**src/rtl/i2c_codec_responder.sv**
```systemverilog
// I2C write-only target modelling the WM8731 control port: oversampled SCL/SDA,
// START/STOP decode, address match with ACK, and 7-bit-address/9-bit-data register writes.
module i2c_codec_responder #(
  parameter logic [6:0] DEV_ADDR  = 7'h1A,
  parameter int         NUM_REGS  = 10,
  parameter logic [6:0] RESET_REG = 7'h0F
) (
  input  logic       i_clk,
  input  logic       i_rst_n,
  input  logic       i_scl,
  input  logic       i_sda,
  output logic       o_sda_oe,
  input  logic [6:0] i_rd_addr,
  output logic [8:0] o_rd_data,
  output logic       o_reg_wr,
  output logic [6:0] o_reg_addr,
  output logic [8:0] o_reg_data,
  output logic [7:0] o_wr_cnt,
  output logic       o_busy,
  output logic [2:0] o_state
);
  localparam int         AW         = (NUM_REGS > 1) ? $clog2(NUM_REGS) : 1;
  localparam logic [6:0] NUM_REGS_A = 7'(NUM_REGS);

  typedef enum logic [2:0] {
    S_IDLE   = 3'd0,
    S_DEV    = 3'd1,
    S_ACK    = 3'd2,
    S_B1     = 3'd3,
    S_B2     = 3'd4,
    S_IGNORE = 3'd5
  } state_t;

  state_t     state, state_nxt, ret, ret_nxt;
  logic       scl_p0, scl_p1, scl_p2;
  logic       sda_p0, sda_p1, sda_p2;
  logic       scl_rise, scl_fall, start_det, stop_det;
  logic [3:0] bit_cnt, bit_cnt_nxt;
  logic [7:0] shreg, shreg_nxt;
  logic [6:0] wr_addr, wr_addr_nxt;
  logic       d8, d8_nxt;
  logic       oe_nxt, commit;
  logic [8:0] regs [NUM_REGS];

  // Synchroniser stages p0/p1 plus history p2; reset to the bus-idle level
  always_ff @(posedge i_clk or negedge i_rst_n) begin
    if (!i_rst_n) begin
      scl_p0 <= 1'b1; scl_p1 <= 1'b1; scl_p2 <= 1'b1;
      sda_p0 <= 1'b1; sda_p1 <= 1'b1; sda_p2 <= 1'b1;
    end else begin
      scl_p0 <= i_scl; scl_p1 <= scl_p0; scl_p2 <= scl_p1;
      sda_p0 <= i_sda; sda_p1 <= sda_p0; sda_p2 <= sda_p1;
    end
  end

  // SDA edges only count as START/STOP when SCL was stable high across the sample
  assign scl_rise  = scl_p1 & ~scl_p2;
  assign scl_fall  = ~scl_p1 & scl_p2;
  assign start_det = scl_p1 & scl_p2 & sda_p2 & ~sda_p1;
  assign stop_det  = scl_p1 & scl_p2 & ~sda_p2 & sda_p1;

  always_comb begin
    state_nxt   = state;
    ret_nxt     = ret;
    bit_cnt_nxt = bit_cnt;
    shreg_nxt   = shreg;
    wr_addr_nxt = wr_addr;
    d8_nxt      = d8;
    oe_nxt      = o_sda_oe;
    commit      = 1'b0;
    if (start_det) begin
      state_nxt   = S_DEV;
      bit_cnt_nxt = '0;
      oe_nxt      = 1'b0;
    end else if (stop_det) begin
      state_nxt   = S_IDLE;
      bit_cnt_nxt = '0;
      oe_nxt      = 1'b0;
    end else begin
      case (state)
        S_DEV, S_B1, S_B2: begin
          if (scl_rise && bit_cnt != 4'd8) begin
            shreg_nxt   = {shreg[6:0], sda_p1};
            bit_cnt_nxt = bit_cnt + 4'd1;
          end else if (scl_fall && bit_cnt == 4'd8) begin
            bit_cnt_nxt = '0;
            state_nxt   = S_ACK;
            oe_nxt      = 1'b1;
            if (state == S_DEV) begin
              ret_nxt = S_B1;
              if (shreg[7:1] != DEV_ADDR || shreg[0]) begin
                state_nxt = S_IGNORE;
                oe_nxt    = 1'b0;
              end
            end else if (state == S_B1) begin
              wr_addr_nxt = shreg[7:1];
              d8_nxt      = shreg[0];
              ret_nxt     = S_B2;
            end else begin
              commit  = 1'b1;
              ret_nxt = S_IGNORE;
            end
          end
        end
        S_ACK: begin
          if (scl_fall) begin
            oe_nxt    = 1'b0;
            state_nxt = ret;
          end
        end
        default: ;
      endcase
    end
  end

  // Control state and the commit stage into the register file
  always_ff @(posedge i_clk or negedge i_rst_n) begin
    if (!i_rst_n) begin
      state      <= S_IDLE;
      ret        <= S_IDLE;
      bit_cnt    <= '0;
      shreg      <= '0;
      wr_addr    <= '0;
      d8         <= 1'b0;
      o_sda_oe   <= 1'b0;
      o_reg_wr   <= 1'b0;
      o_reg_addr <= '0;
      o_reg_data <= '0;
      o_wr_cnt   <= '0;
      for (int i = 0; i < NUM_REGS; i++) regs[i] <= '0;
    end else begin
      state    <= state_nxt;
      ret      <= ret_nxt;
      bit_cnt  <= bit_cnt_nxt;
      shreg    <= shreg_nxt;
      wr_addr  <= wr_addr_nxt;
      d8       <= d8_nxt;
      o_sda_oe <= oe_nxt;
      o_reg_wr <= commit;
      if (commit) begin
        o_reg_addr <= wr_addr;
        o_reg_data <= {d8, shreg};
        o_wr_cnt   <= o_wr_cnt + 8'd1;
        if (wr_addr == RESET_REG) begin
          for (int i = 0; i < NUM_REGS; i++) regs[i] <= '0;
        end else if (wr_addr < NUM_REGS_A) begin
          regs[wr_addr[AW-1:0]] <= {d8, shreg};
        end
      end
    end
  end

  always_comb begin
    o_rd_data = '0;
    if (i_rd_addr < NUM_REGS_A) o_rd_data = regs[i_rd_addr[AW-1:0]];
  end

  assign o_busy  = (state != S_IDLE);
  assign o_state = state;
endmodule

```
**config.mk**
```make
export PLATFORM = asap7
export DESIGN_NAME = i2c_codec_responder
export DESIGN_NICKNAME = d
export VERILOG_FILES = /design/src/rtl/i2c_codec_responder.sv
export SDC_FILE = /design/constraint.sdc
export NUM_CORES = 1
export LEC_CHECK = 0
export ABC_AREA = 0
export BUFFER_PORTS_ARGS = -buffer_cell BUFx2_ASAP7_75t_R
export CORE_MARGIN = 3
export CORE_UTILIZATION = 55
export CORNER = TC
export CTS_BUF_LIST = BUFx8_ASAP7_75t_R
export CTS_CLUSTER_SIZE = 20
export DETAILED_ROUTE_END_ITERATION = 7
export HOLD_SLACK_MARGIN = 15.0
export PLACE_DENSITY = 0.82
export SLEW_MARGIN = 20
export SYNTH_ARGS = -nofsm -noshare
export SYNTH_HDL_FRONTEND = slang
export SYNTH_SLANG_ARGS = --single-unit
```
**constraint.sdc**
```tcl
# times in ps, capacitances in fF
create_clock -name i_clk -period 345 [get_ports i_clk]
set_input_delay 0 -clock i_clk [delete_from_list [all_inputs] [get_ports i_clk]]
set_output_delay 0 -clock i_clk [all_outputs]
set_load 3 [all_outputs]
```
==> results of run 1 <==
[Yosys cell counts (7+ instances only)]
cell type	count
AO21x1_ASAP7_75t_R	24
BUFx6f_ASAP7_75t_R	8
OAI21x1_ASAP7_75t_R	7
OA211x2_ASAP7_75t_R	47
BUFx2_ASAP7_75t_R	43
AND3x1_ASAP7_75t_R	19
AND2x2_ASAP7_75t_R	26
BUFx3_ASAP7_75t_R	9
OR2x2_ASAP7_75t_R	7
OR3x1_ASAP7_75t_R	25
AOI21x1_ASAP7_75t_R	13
OAI22x1_ASAP7_75t_R	90
NAND2x1_ASAP7_75t_R	72
XNOR2x2_ASAP7_75t_R	7
DFFASRHQNx1_ASAP7_75t_R	148
OR5x1_ASAP7_75t_R	11
OA21x2_ASAP7_75t_R	34
INVx1_ASAP7_75t_R	90
[worst min-delay path: cells and delay by family]
family	cells	cell delay, ps
buffers and inverters	6	99
[metrics by stage]
step	worst slack (ps)	power, µW
floorplan	16.6	645
global placement	23.5	718
detailed placement	19.9	720
CTS	13.6	1120
global route	3.72	1160
finish	12.4	1120
[sequential cells by signal, indices dropped and copies added (netlist names), 3 cells and up]
| register | count |
|---|---|
| o_state | 3 |
| shreg | 8 |
| o_reg_addr | 7 |
| o_reg_data | 9 |
| bit_cnt | 4 |
| wr_addr | 7 |
| regs | 90 |
| ret | 3 |
| o_wr_cnt | 8 |
[metal layers]
metal / track usage, % / wire [µm]
M2: 15.1 / 773
M3: 14.3 / 1210
M4: 2.05 / 265
M5: 1.18 / 33
M6: 0 / 0
M7: 0 / 0
[logic make-up after synthesis]
group           after synthesis  share of synthesized area, %
xor+xnor                      8                          1.17
flops                       148                          51.1
simple gates                179                          14.8
other cells                   1                        0.0398
buf+inv                     153                          8.39
compound gates              218                          24.6
[area by class of cell]
| cell class | instances | share of cell area (%) |
|---|---|---|
| sequential | 148 | 43.9 |
| inverter | 93 | 3.23 |
| tap | 102 | 2.33 |
| clock buffer | 18 | 2.46 |
| tie | 148 | 5.07 |
| timing repair buffer | 103 | 7.04 |
| clock inverter | 14 | 1.15 |
| multi-input combinational | 405 | 34.8 |
[power groups by stage]
stage | clock [µW] | combinational [µW] | sequential [µW]
2_1_floorplan | 0 | 277 | 368
3_3_place_gp | 0 | 344 | 374
3_5_place_dp | 0 | 345 | 375
4_1_cts | 406 | 350 | 367
5_1_grt | 423 | 366 | 369
6_report | 405 | 349 | 367
[repair_timing]
| action | 4_1_cts | 5_1_grt |
|---|---|---|
| setup buffers | 0 | 0 |
| hold buffers | 17 | 0 |
| hold endpoints to repair | 60 | 0 |
[path summary, 6_finish.rpt]
kind,startpoint,to,slack (ps),cells past startpoint
setup / recovery,bit_cnt[2]$_DFFE_PN0P_,regs[89]$_DFFE_PN0P_,12,6
hold reg to reg,scl_p0$_DFF_PN1_,scl_p1$_DFF_PN1_,48,1
max in group asynchronous,i_rst_n,wr_addr[1]$_DFFE_PN0P_,236,7
hold / removal,i_scl,scl_p0$_DFF_PN1_,20,6
min in group asynchronous,i_rst_n,shreg[0]$_DFFE_PN0P_,24,6
setup reg to reg,bit_cnt[2]$_DFFE_PN0P_,regs[89]$_DFFE_PN0P_,12,6
==> results by stage, run 1 <==
Route:
- The DRC violation count after routing is 0.
- The routed design has 2280 µm of wire.
- The total via count in the routed design is 7640.
- The initial DRC count is 181.
- The first TritonRoute pass finished after 4 iterations.
- The number of vias per cell after detailed routing is 7.41.
- The detail route stage leaves a number of antenna-violating nets equal to 0.
- The routed length per instance is 2.22 µm.

Pwr:
- Of the total power, the share spent switching nets is 41.5%.
- The net switching component of the power is 465 µW.
- The clock network accounts for 36.1% of the total power.
- The part of the power in combinational logic is 31.1%.
- The design internal power is 656 µW.
- Registers are responsible for 32.7% of the overall power.
- The largest vdd supply drop is 0.00350 V.
- The power density over the cells is 8780 mW/mm².
- For this design the static power due to leakage is 0.0951 µW.

Critical path:
- The signal on the critical path passes through NAND2x1 > OR5x1 > OR5x1 > OR5x1 > BUFx6f > OAI22x1.
- The category of the worst setup path capture point is a register.
- The worst setup path is of the register to register kind.
- The library cell contributing the largest single delay on the critical path is OR5x1_ASAP7_75t_R.
- The worst setup path is launched from a register.
- The data required time at the worst endpoint is 383 ps.
- Data on the critical path arrives at its endpoint at 370 ps.
- Together, buffers and inverters on the worst path number 1.
- The longest individual stage delay on the worst path is 70 ps.
- Along the worst path, the maximum fanout reaches 9.
- The cell that appears most often on the critical path is OR5x1_ASAP7_75t_R.
- Broken down by cell family, the worst path's largest delay share belongs to simple AND/OR/NAND/NOR gates.

STA:
- The final period utilization is 96.4%.
- The setup total negative slack is 0 ps.
- The count of final hold-check violations is 0.
- The final hold slack is 20.3 ps.
- The transition time at the pin with the least slew margin is 175 ps.
- The final period demand of the worst path is 333 ps.
- Setup repair after global routing left no endpoint under its margin.
- The final-report setup violation count is 0.
- The relative slew slack is 45.5%.
- The maximum clock rate is 3.01 GHz.
- The number of pins exceeding their max-slew limit in the final report came to 0.
- The worst setup skew after layout is 4.61 ps.

Run:
- The tool flagged a number of max-cap violations equal to 0.

Placed design:
- Detailed placement finished with a half-perimeter wire length of 1610 µm.
- The total instance count after detailed placement is 982.
- During placement, the flow inserted port buffers numbering 49.
- The final weighted congestion in routability-driven placement is 0.546.
- The standard cell area after detailed placement is 122 µm².

Clocking:
- The number of clock sinks is 148.
- The clock tree from TritonCTS is done.
- The number of buffers created by CTS is 17.
- The cell at the root of the clock tree is BUFx8_ASAP7_75t_R.
- After clock tree synthesis, the clock-pin slew on the worst setup and hold paths is 18 ps.
- No sink is reached through more buffers than the 2 on the longest clock path.
- In this run the number of H-tree levels came out at 4.
- The insertion delay of the later-clocked pin in the worst-skew pair is 64 ps.

Floorplanning:
- 50 I/O pins were placed.
- The floorplan die height is 20.1 µm.
- The die is 20.1 µm wide.
- The starting utilization of the core area is 56.6%.
- The core region area is 194 µm².
- The floorplan step defined a die boundary enclosing 405 µm².
- Row generation in the floorplan step produced 51 rows.

Synthesis:
- In this run the cell area of the synthesized design comes to 110 µm².
- In this run, synthesis produced a sequential element count of 148.
- The post-synthesis sequential area ratio is 51.1%.
- For this run, the number of Yosys warnings is 1.
- Sorting the synthesized cells by area gives the leading types as DFFASRHQNx1_ASAP7_75t_R 51%, OAI22x1_ASAP7_75t_R 12%, NAND2x1_ASAP7_75t_R 5.7%.
- For this run, asynchronously set or reset flops after synthesis account for 100%.
- Synthesis produced a netlist whose cell count is 707.
- Each instance of the synthesized netlist takes up on average 0.155 µm².
- The area share of the leading cell type in the synthesized netlist is 51.1%.
- Among all flip-flop cells after synthesis, the most frequent one is DFFASRHQNx1_ASAP7_75t_R.
- The largest total area in the synthesized netlist belongs to DFFASRHQNx1_ASAP7_75t_R.
- The number of different library cells used by synthesis comes to 28.

Finish:
- 0 antenna diodes ended up in the layout.
- In the final layout, the multi-input gates occupy 44.5 µm².
- Leaving out fill and tap cells, the most frequent cells in the layout are 148 x DFFASRHQNx1_ASAP7_75t_R, 148 x TIEHIx1_ASAP7_75t_R, 90 x INVx1_ASAP7_75t_R, 90 x OAI22x1_ASAP7_75t_R, 72 x NAND2x1_ASAP7_75t_R.
- The number of inserted filler cells in the final layout is 989.
- The post-route core utilization is 65.8%.
- The flip-flop and latch area is 56.1 µm².
- The share of layout cells above drive strength 1 is 28.1%.
- The finished layout holds 1031 standard cells, fillers aside.
- The layout overhead on the synthesized area is 16.3%.
- The number of nets in the final layout is 927.
- Once layout is done, the placed cells without fillers occupy 128 µm².

Global route:
- The first global-routing pass estimated 3570 µm of wire.
- The maximum number of pins on one net before global-route repair is 66.
- The via count of the first global-routing pass is 6681.
- The global routing usage summed across all routing layers is 6.75%.
- After global routing the overflow that remains totals 0.

Run status:
- The run finished with clean final reports.

Worst hold path:
- The class of the tightest hold or removal check is input pin to register.
Power figures use the tool's default switching activity.
==> inputs of run 2 (changes only) <==
clock period = 318 ps   (was 345 ps; I/O delays follow)
==> run 2 against run 1 <==
- the run now ends with setup timing unresolved
- power rose by 10%
- core utilization is 1.1 points higher
- die area did not move
- flip-flop and latch count stayed put
- register-to-register slack got worse by 15 ps
- clock skew rose by 0.32 ps
- wire length rose by 2.1%
- combinational power rose by 14%
- cell count is 1.1% higher
==> results by stage, run 2 (synthesis gave the netlist of run 1 again) <==
Route:
- The number of vias per cell after detailed routing was 7.33 (-1.1%).
- The routed length per instance was 2.24 µm (+0.98%).
- The total via count in the routed design is 7634 (-0.079%).
- The length of the first detailed-routing pass in iterations is 4 (unchanged).
- Signal routing reaches up to M5.
- The DRC violation count after routing is 0 (unchanged).
- The wire length reported by the detailed router is 2330 µm (+2.1%).
- The residual antenna-violating net count after detailed routing is 0 (unchanged).
- The initial DRC count is 272 (+50%).
- The length of routed wiring on M2 is 741 µm (-4.1%).
- The M3 wire length was 1260 µm (+4.1%).
- The routed length on M4 came to 291 µm (+9.8%).

Placed design:
- The final weighted congestion in routability-driven placement is 0.563 (+3.1%).
- The HPWL after detailed placement came to 1690 µm (+4.7%).
- The count of input and output buffers is 49 (unchanged).
- The standard cell area after detailed placement was 123 µm² (+0.74%).

STA:
- Setup repair after global routing could not meet its margin everywhere.
- The relative slew slack is 46.0% (+0.57 points).
- The transition time at the pin with the least slew margin was 173 ps (-1.84 ps).
- The worst setup skew after layout was 4.93 ps (+0.317 ps).
- The setup total negative slack is -7.29 ps (-7.29 ps).
- The final-report setup violation count is 7 (+7).
- The count of final hold-check violations came to 0 (unchanged).
- The final period utilization is 101% (+4.4 points).
- The worst setup slack after layout was -2.74 ps (-15.1 ps).
- The final period demand of the worst path is 321 ps (-11.9 ps).
- The number of pins exceeding their max-slew limit in the final report was 0 (unchanged).
- The maximum clock rate is 3.12 GHz (+3.7%).
- The final hold slack is 18.5 ps (-1.71 ps).

Run status:
- The checks that failed: setup timing.
- The run finished, with violations left.

Critical path:
- For this design, the slowest cell found on the critical path is OR5x2_ASAP7_75t_R.
- The register-to-register setup slack came to -3 ps (-15 ps).
- In this run the critical register-to-register path is captured at regs[48]$_DFFE_PN0P_.
- In this design, the largest share of critical-path delay is due to simple AND/OR/NAND/NOR gates.
- The cell that appears most often on the critical path is OR5x1_ASAP7_75t_R.
- The depth of the worst register-to-register path is 6 (unchanged).
- The critical path launch point type is a register.
- STA classifies the critical path endpoint as a register.
- The largest fanout on the critical path was 9 (unchanged).
- The category of the critical setup timing path is register to register.
- In this run the critical register-to-register path is launched from scl_p1$_DFF_PN1_.
- The critical path buffer and inverter count was 2 (+1).
- The data required time at the worst endpoint came to 356 ps (-26 ps).
- The longest individual stage delay on the worst path came to 68 ps (-2 ps).
- The signal on the critical path passes through INVx3 > OR5x1 > OR5x2 > OR5x1 > BUFx6f > OAI22x1.
- The endpoint arrival time on the critical path is 359 ps (-11 ps).

Floorplanning:
- The core region area came to 194 µm² (unchanged).
- The die boundary width is 20.1 µm (unchanged).
- The row count came to 51 (unchanged).
- The die outline area is 405 µm² (unchanged).
- The starting utilization of the core area is 56.6% (unchanged).
- The floorplan die height is 20.1 µm (unchanged).
- The number of primary I/O pins came to 50 (unchanged).

Finish:
- The number of inserted filler cells in the final layout is 962 (-2.7%).
- The summed area of non-filler cells in the final layout is 130 µm² (+1.6%).
- The register with the most flip-flops in the final layout is regs.
- The largest registers in the layout are regs (90), o_reg_data (9).
- The number of flip-flops under the largest register name was 90 (unchanged).
- The library cells used most frequently in the layout, excluding fill and tap cells, are 148 x DFFASRHQNx1_ASAP7_75t_R, 148 x TIEHIx1_ASAP7_75t_R, 90 x INVx1_ASAP7_75t_R, 90 x OAI22x1_ASAP7_75t_R, 70 x NAND2x1_ASAP7_75t_R.
- The layout overhead on the synthesized area is 18.2%.
- The number of nets in the final layout is 938 (+1.2%).
- The share of layout cells above drive strength 1 is 29.4% (+1.3 points).
- The number of antenna cells inserted is 0 (unchanged).

Run:
- The number of maximum-capacitance violations is 0 (unchanged).

Clocking:
- The clock slew at the register clock pins of the worst setup and hold paths came to 18 ps (about the same).
- The H-tree depth came to 4 (unchanged).
- CTS placed an instance of BUFx8_ASAP7_75t_R at the clock tree root.
- The number of buffers on the longest clock path came to 2 (unchanged).
- TritonCTS built the clock tree.
- The number of clock sinks is 148 (unchanged).
- The insertion delay of the later-clocked pin in the worst-skew pair was 64 ps (about the same).
- The number of buffers created by CTS came to 17 (unchanged).

Global route:
- The global routing usage summed across all routing layers was 6.95% (+0.20 points).
- The global-route congestion overflow total is 0 (unchanged).
- The via count of the first global-routing pass is 6816 (+2.0%).
- The first-pass GRT wire length is 3660 µm (+2.4%).
- The maximum number of pins on one net before global-route repair is 58 (-12%).

Pwr:
- The total leakage power is 0.0980 µW (+3.1%).
- The total power consumption of the routed design came to 1240 µW (+10%).
- The largest vdd supply drop came to 0.00463 V (+32%).
- The power density over the cells is 9540 mW/mm² (+8.7%).

Worst hold path:
- In this run the worst hold path is classified as input pin to async pin.
run 2: cell count changes in the layout (fill, tap and decap cells not counted), sizes merged:
| cell | previous run | this run |
|---|---|---|
| BUF | 121 | 131 |
| CKINVDC | 1 | 3 |
| INV | 106 | 105 |
run 2: layout make-up:
type / instances / area (µm²) / share of cell area [%]
Clock buffer: 17 / 2.97 / 2.29
Clock inverter: 15 / 2.11 / 1.63
Inverter: 93 / 4.13 / 3.18
Multi-Input combinational cell: 405 / 44.6 / 34.4
Sequential cell: 148 / 56.1 / 43.2
Timing Repair Buffer: 114 / 10.5 / 8.05
Tie cell: 148 / 6.47 / 4.99
Tap cell: 102 / 2.97 / 2.29
run 2: worst max path at each step:
stage	end	from	slack [ps]	depth (start not counted)
6_report	regs[48]$_DFFE_PN0P_	scl_p1$_DFF_PN1_	-3	6
5_1_grt	regs[53]$_DFFE_PN0P_	bit_cnt[1]$_DFFE_PN0P_	-9	6
4_1_cts	regs[53]$_DFFE_PN0P_	scl_p1$_DFF_PN1_	-2	6
3_5_place_dp	regs[72]$_DFFE_PN0P_	bit_cnt[2]$_DFFE_PN0P_	-0.7	6
3_3_place_gp	regs[23]$_DFFE_PN0P_	bit_cnt[2]$_DFFE_PN0P_	1	6
2_1_floorplan	regs[19]$_DFFE_PN0P_	bit_cnt[0]$_DFFE_PN0P_	-8	6
run 2: timing repair:
| item | 4_1_cts | 5_1_grt |
|---|---|---|
| gates resized for setup | 0 | 4 |
| endpoints found under the hold margin | 54 | 6 |
| pin swaps | 9 | 2 |
| setup endpoints to repair | 72 | 95 |
| setup buffers | 1 | 0 |
| hold buffers | 15 | 1 |
run 2: stage by stage:
stage          cells  util (%)  setup slack, ps
6_report        1042      66.9            -2.74
5_1_grt         1042      66.9            -9.23
4_1_cts         1039      66.5            -2.37
3_5_place_dp     991      63.2           -0.661
3_3_place_gp     991      63.2             1.29
2_1_floorplan    854         -            -8.30
run 2: power by group:
part | switching [µW] | internal, µW | leakage, µW
Clock | 235 | 210 | 0.00593
Combinational | 260 | 139 | 0.0706
Sequential | 23.4 | 371 | 0.0214
run 2: layer usage:
layer / vias up / GRT usage (%)
M2: 4268 / 15.3
M5: 0 / 1.37
M7: - / 0
M1: 2738 / -
M4: 51 / 1.83
M6: 0 / 0
M3: 577 / 15.0
run 2: worst register-to-register path, delay by kind of cell (launching register included):
family	cells	stage delay [ps]
AND/OR/NAND/NOR	3	173
AO/OA/AOI/OAI	1	19
flip-flops	1	67
buffers and inverters	2	36
==> inputs of run 3 (changes only) <==
CORE_ASPECT_RATIO = 1.25   (was default)
==> run 3 against run 2 <==
- the run still ends with setup timing unresolved
- non-clock buffer count fell by 3
- fmax fell by 0.99%
- flip-flop and latch count is the same
- critical endpoint is now regs[53]$_DFFE_PN0P_
- largest power group unchanged
==> results by stage, run 3 (synthesis gave the netlist of run 1 again) <==
Floorplanning:
- The core region area is 194 µm² (-0.23%).
- The starting utilization of the core area is 56.7% (+0.13 points).
- The floorplan die height was 21.8 µm (+8.3%).
- The row count is 57 (+12%).
- The die boundary width was 18.6 µm (-7.4%).
- The number of primary I/O pins is 50 (unchanged).
- The die outline area came to 406 µm² (+0.26%).

Placed design:
- The count of input and output buffers is 49 (unchanged).
- The final weighted congestion in routability-driven placement came to 0.555 (-1.4%).
- The HPWL after detailed placement is 1630 µm (-3.2%).

Critical path:
- The dominant delay contributor by cell family on the critical path is simple AND/OR/NAND/NOR gates.
- The depth of the worst register-to-register path is 6 (unchanged).
- Traced cell by cell, the critical path runs through NAND2x1 > OR5x1 > OR5x1 > OR5x1 > BUFx6f > OAI22x1.
- The longest individual stage delay on the worst path came to 69 ps (about the same).
- The largest fanout on the critical path was 9 (unchanged).
- The library cell contributing the largest single delay on the critical path is OR5x1_ASAP7_75t_R.
- The category of the worst setup path capture point is a register.
- The endpoint arrival time on the critical path is 360 ps (about the same).
- The critical path buffer and inverter count came to 1 (-1).
- The data required time at the worst endpoint is 354 ps (-2 ps).
- The worst register-to-register path begins at bit_cnt[2]$_DFFE_PN0P_.
- The register-to-register setup slack is -6 ps (-3 ps).
- The endpoint of the lowest-slack register-to-register path is regs[53]$_DFFE_PN0P_.
- STA classifies the critical path startpoint as a register.
- Among the stages of the critical path, the cell type that occurs most often is OR5x1_ASAP7_75t_R.
- The critical path in this run is classified as register to register.

STA:
- The maximum clock rate came to 3.09 GHz (-0.99%).
- The final period utilization is 102% (+1.0 points).
- Setup repair after global routing could not meet its margin everywhere.
- The final-report setup violation count is 47 (+40).
- The setup total negative slack came to -77.8 ps (-70.5 ps).
- The worst setup slack after layout was -5.93 ps (-3.19 ps).
- The transition time at the pin with the least slew margin is 200 ps (+27.2 ps).
- The final hold slack is 22.5 ps (+3.90 ps).
- The count of final hold-check violations is 0 (unchanged).
- The number of pins exceeding their max-slew limit in the final report is 0 (unchanged).
- The final period demand of the worst path is 324 ps (+3.19 ps).
- The relative slew slack was 37.5% (-8.5 points).
- The worst setup skew after layout came to 6.75 ps (+1.82 ps).

Worst hold path:
- Counting instances, the worst hold path has a depth of 6.
- The startpoint of the tightest hold check path is i_sda.
- The endpoint of the worst hold-timing path is sda_p0$_DFF_PN1_.
- In this run the worst hold path is classified as input pin to register.

Pwr:
- The proportion of total power due to net switching came to 41.9% (about the same).
- The fraction of power consumed by sequential logic was 32.2% (+0.4 points).
- The design internal power is 712 µW (-1.1%).
- The largest vdd supply drop is 0.00468 V (+1.2%).
- The part of the power in combinational logic is 31.5% (-0.7 points).
- The fraction of power consumed by the clock network was 36.3% (+0.4 points).
- The net switching component of the power is 513 µW (-1.1%).
- The power density over the cells is 9470 mW/mm² (-0.64%).
- The total leakage power is 0.0966 µW (-1.4%).
- The total power consumption of the routed design came to 1220 µW (-1.1%).

Clocking:
- The cell at the root of the clock tree is BUFx8_ASAP7_75t_R.
- The clock slew at the register clock pins of the worst setup and hold paths is 17 ps (about the same).
- The number of clock sinks is 148 (unchanged).
- The number of buffers on the longest clock path came to 2 (unchanged).
- TritonCTS built the clock tree.
- The number of buffers created by CTS is 17 (unchanged).
- The H-tree depth is 4 (unchanged).
- The post-CTS setup buffer count was 0 (-1).
- The insertion delay of the later-clocked pin in the worst-skew pair is 65 ps (+2 ps).

Run status:
- The run finished, with violations left.
- The checks that failed: setup timing.

Route:
- The length of routed wiring on M2 is 718 µm (-3.1%).
- The routed length per instance came to 2.17 µm (-2.9%).
- The residual antenna-violating net count after detailed routing was 0 (unchanged).
- The number of vias per cell after detailed routing is 7.16 (-2.3%).
- The routed length on M4 is 269 µm (-7.6%).
- The length of the first detailed-routing pass in iterations is 4 (unchanged).
- The wire length reported by the detailed router is 2280 µm (-2.1%).
- The M3 wire length is 1270 µm (+0.32%).
- The initial DRC count is 235 (-14%).
- The DRC violation count after routing came to 0 (unchanged).
- The total via count in the routed design is 7525 (-1.4%).

Finish:
- The post-route core utilization is 66.8% (-0.14 points).
- The largest registers in the layout are regs (90), o_reg_data (9).
- The number of nets in the final layout was 935 (-0.32%).
- The number of flip-flops under the largest register name is 90 (unchanged).
- The share of layout cells above drive strength 1 came to 29.0% (-0.33 points).
- Relative to the synthesized area, the layout overhead comes to 17.7%.
- The number of antenna cells inserted is 0 (unchanged).
- In the layout the commonest cells are 148 x DFFASRHQNx1_ASAP7_75t_R, 148 x TIEHIx1_ASAP7_75t_R, 90 x INVx1_ASAP7_75t_R, 90 x OAI22x1_ASAP7_75t_R, 70 x NAND2x1_ASAP7_75t_R.
- regs holds more flip-flops than any other register.

Global route:
- The via count of the first global-routing pass was 6933 (+1.7%).
- The global routing usage summed across all routing layers is 6.88% (-0.071 points).
- The maximum number of pins on one net before global-route repair was 87 (+50%).
- The global-route congestion overflow total came to 0 (unchanged).
- The first-pass GRT wire length was 3640 µm (-0.41%).

Run:
- The number of maximum-capacitance violations is 0 (unchanged).
==> run 3: cell types whose count changed in the layout (fill, tap and decap cells not counted), sizes merged <==
| cell | delta |
|---|---|
| BUF | -3 |
| CKINVDC | -1 |
| INV | +1 |
==> run 3: worst max path at each step <==
stage,start,to,slack (ps),cells after the start
floorplan,bit_cnt[0]$_DFFE_PN0P_,regs[19]$_DFFE_PN0P_,-8,6
global placement,bit_cnt[1]$_DFFE_PN0P_,regs[9]$_DFFE_PN0P_,-10,6
detailed placement,bit_cnt[1]$_DFFE_PN0P_,regs[16]$_DFFE_PN0P_,-12,6
CTS,bit_cnt[2]$_DFFE_PN0P_,regs[44]$_DFFE_PN0P_,-4,6
global route,bit_cnt[1]$_DFFE_PN0P_,regs[53]$_DFFE_PN0P_,-12,6
finish,bit_cnt[2]$_DFFE_PN0P_,regs[53]$_DFFE_PN0P_,-6,6
==> run 3: worst register-to-register path, stage by stage, from the launching register on <==
cell                     delay, ps
DFFASRHQNx1_ASAP7_75t_R         63
NAND2x1_ASAP7_75t_R             18
OR5x1_ASAP7_75t_R               49
OR5x1_ASAP7_75t_R               69
OR5x1_ASAP7_75t_R               57
BUFx6f_ASAP7_75t_R              26
OAI22x1_ASAP7_75t_R             17
==> run 3: cell type report <==
type                            count  area [µm²]
Clock inverter                     15        1.94
Fill cell                         996        64.4
Multi-Input combinational cell    405        44.8
Timing Repair Buffer              111        9.56
Tie cell                          148        6.47
Clock buffer                       17        2.97
Inverter                           93        4.13
Sequential cell                   148        56.1
Tap cell                          114        3.32
==> run 3: timing repair <==
item | 4_1_cts | 5_1_grt
hold buffers | 15 | 0
endpoints found under the setup margin | 90 | 75
endpoints found under the hold margin | 64 | 0
gates resized for setup | 3 | 0
pin swaps | 6 | 6
==> run 3: routing by layer <==
| metal | vias to the layer above | GRT usage (%) | share of wire, % |
|---|---|---|---|
| M1 | 2732 | - | - |
| M6 | 0 | 0 | 0 |
| M7 | - | 0 | 0 |
| M5 | 0 | 1.03 | 1.3 |
| M2 | 4233 | 14.2 | 31 |
| M3 | 520 | 15.5 | 55 |
| M4 | 40 | 2.43 | 12 |
==> run 3: power groups by stage <==
stage	logic, µW	registers, µW	clock network, µW
CTS	386	394	448
global placement	380	403	0
detailed placement	381	403	0
floorplan	301	399	0
finish	386	394	445
global route	404	396	466
==> run 3: per-stage QoR <==
stage / setup slack, ps / instance area (µm²) / std cells
after global routing: -11.6 / 129 / 1051
after CTS: -4.25 / 129 / 1051
after detailed placement: -12.3 / 123 / 1004
after floorplan: -8.30 / 116 / 854
after global placement: -9.56 / 123 / 1004
final: -5.93 / 129 / 1051
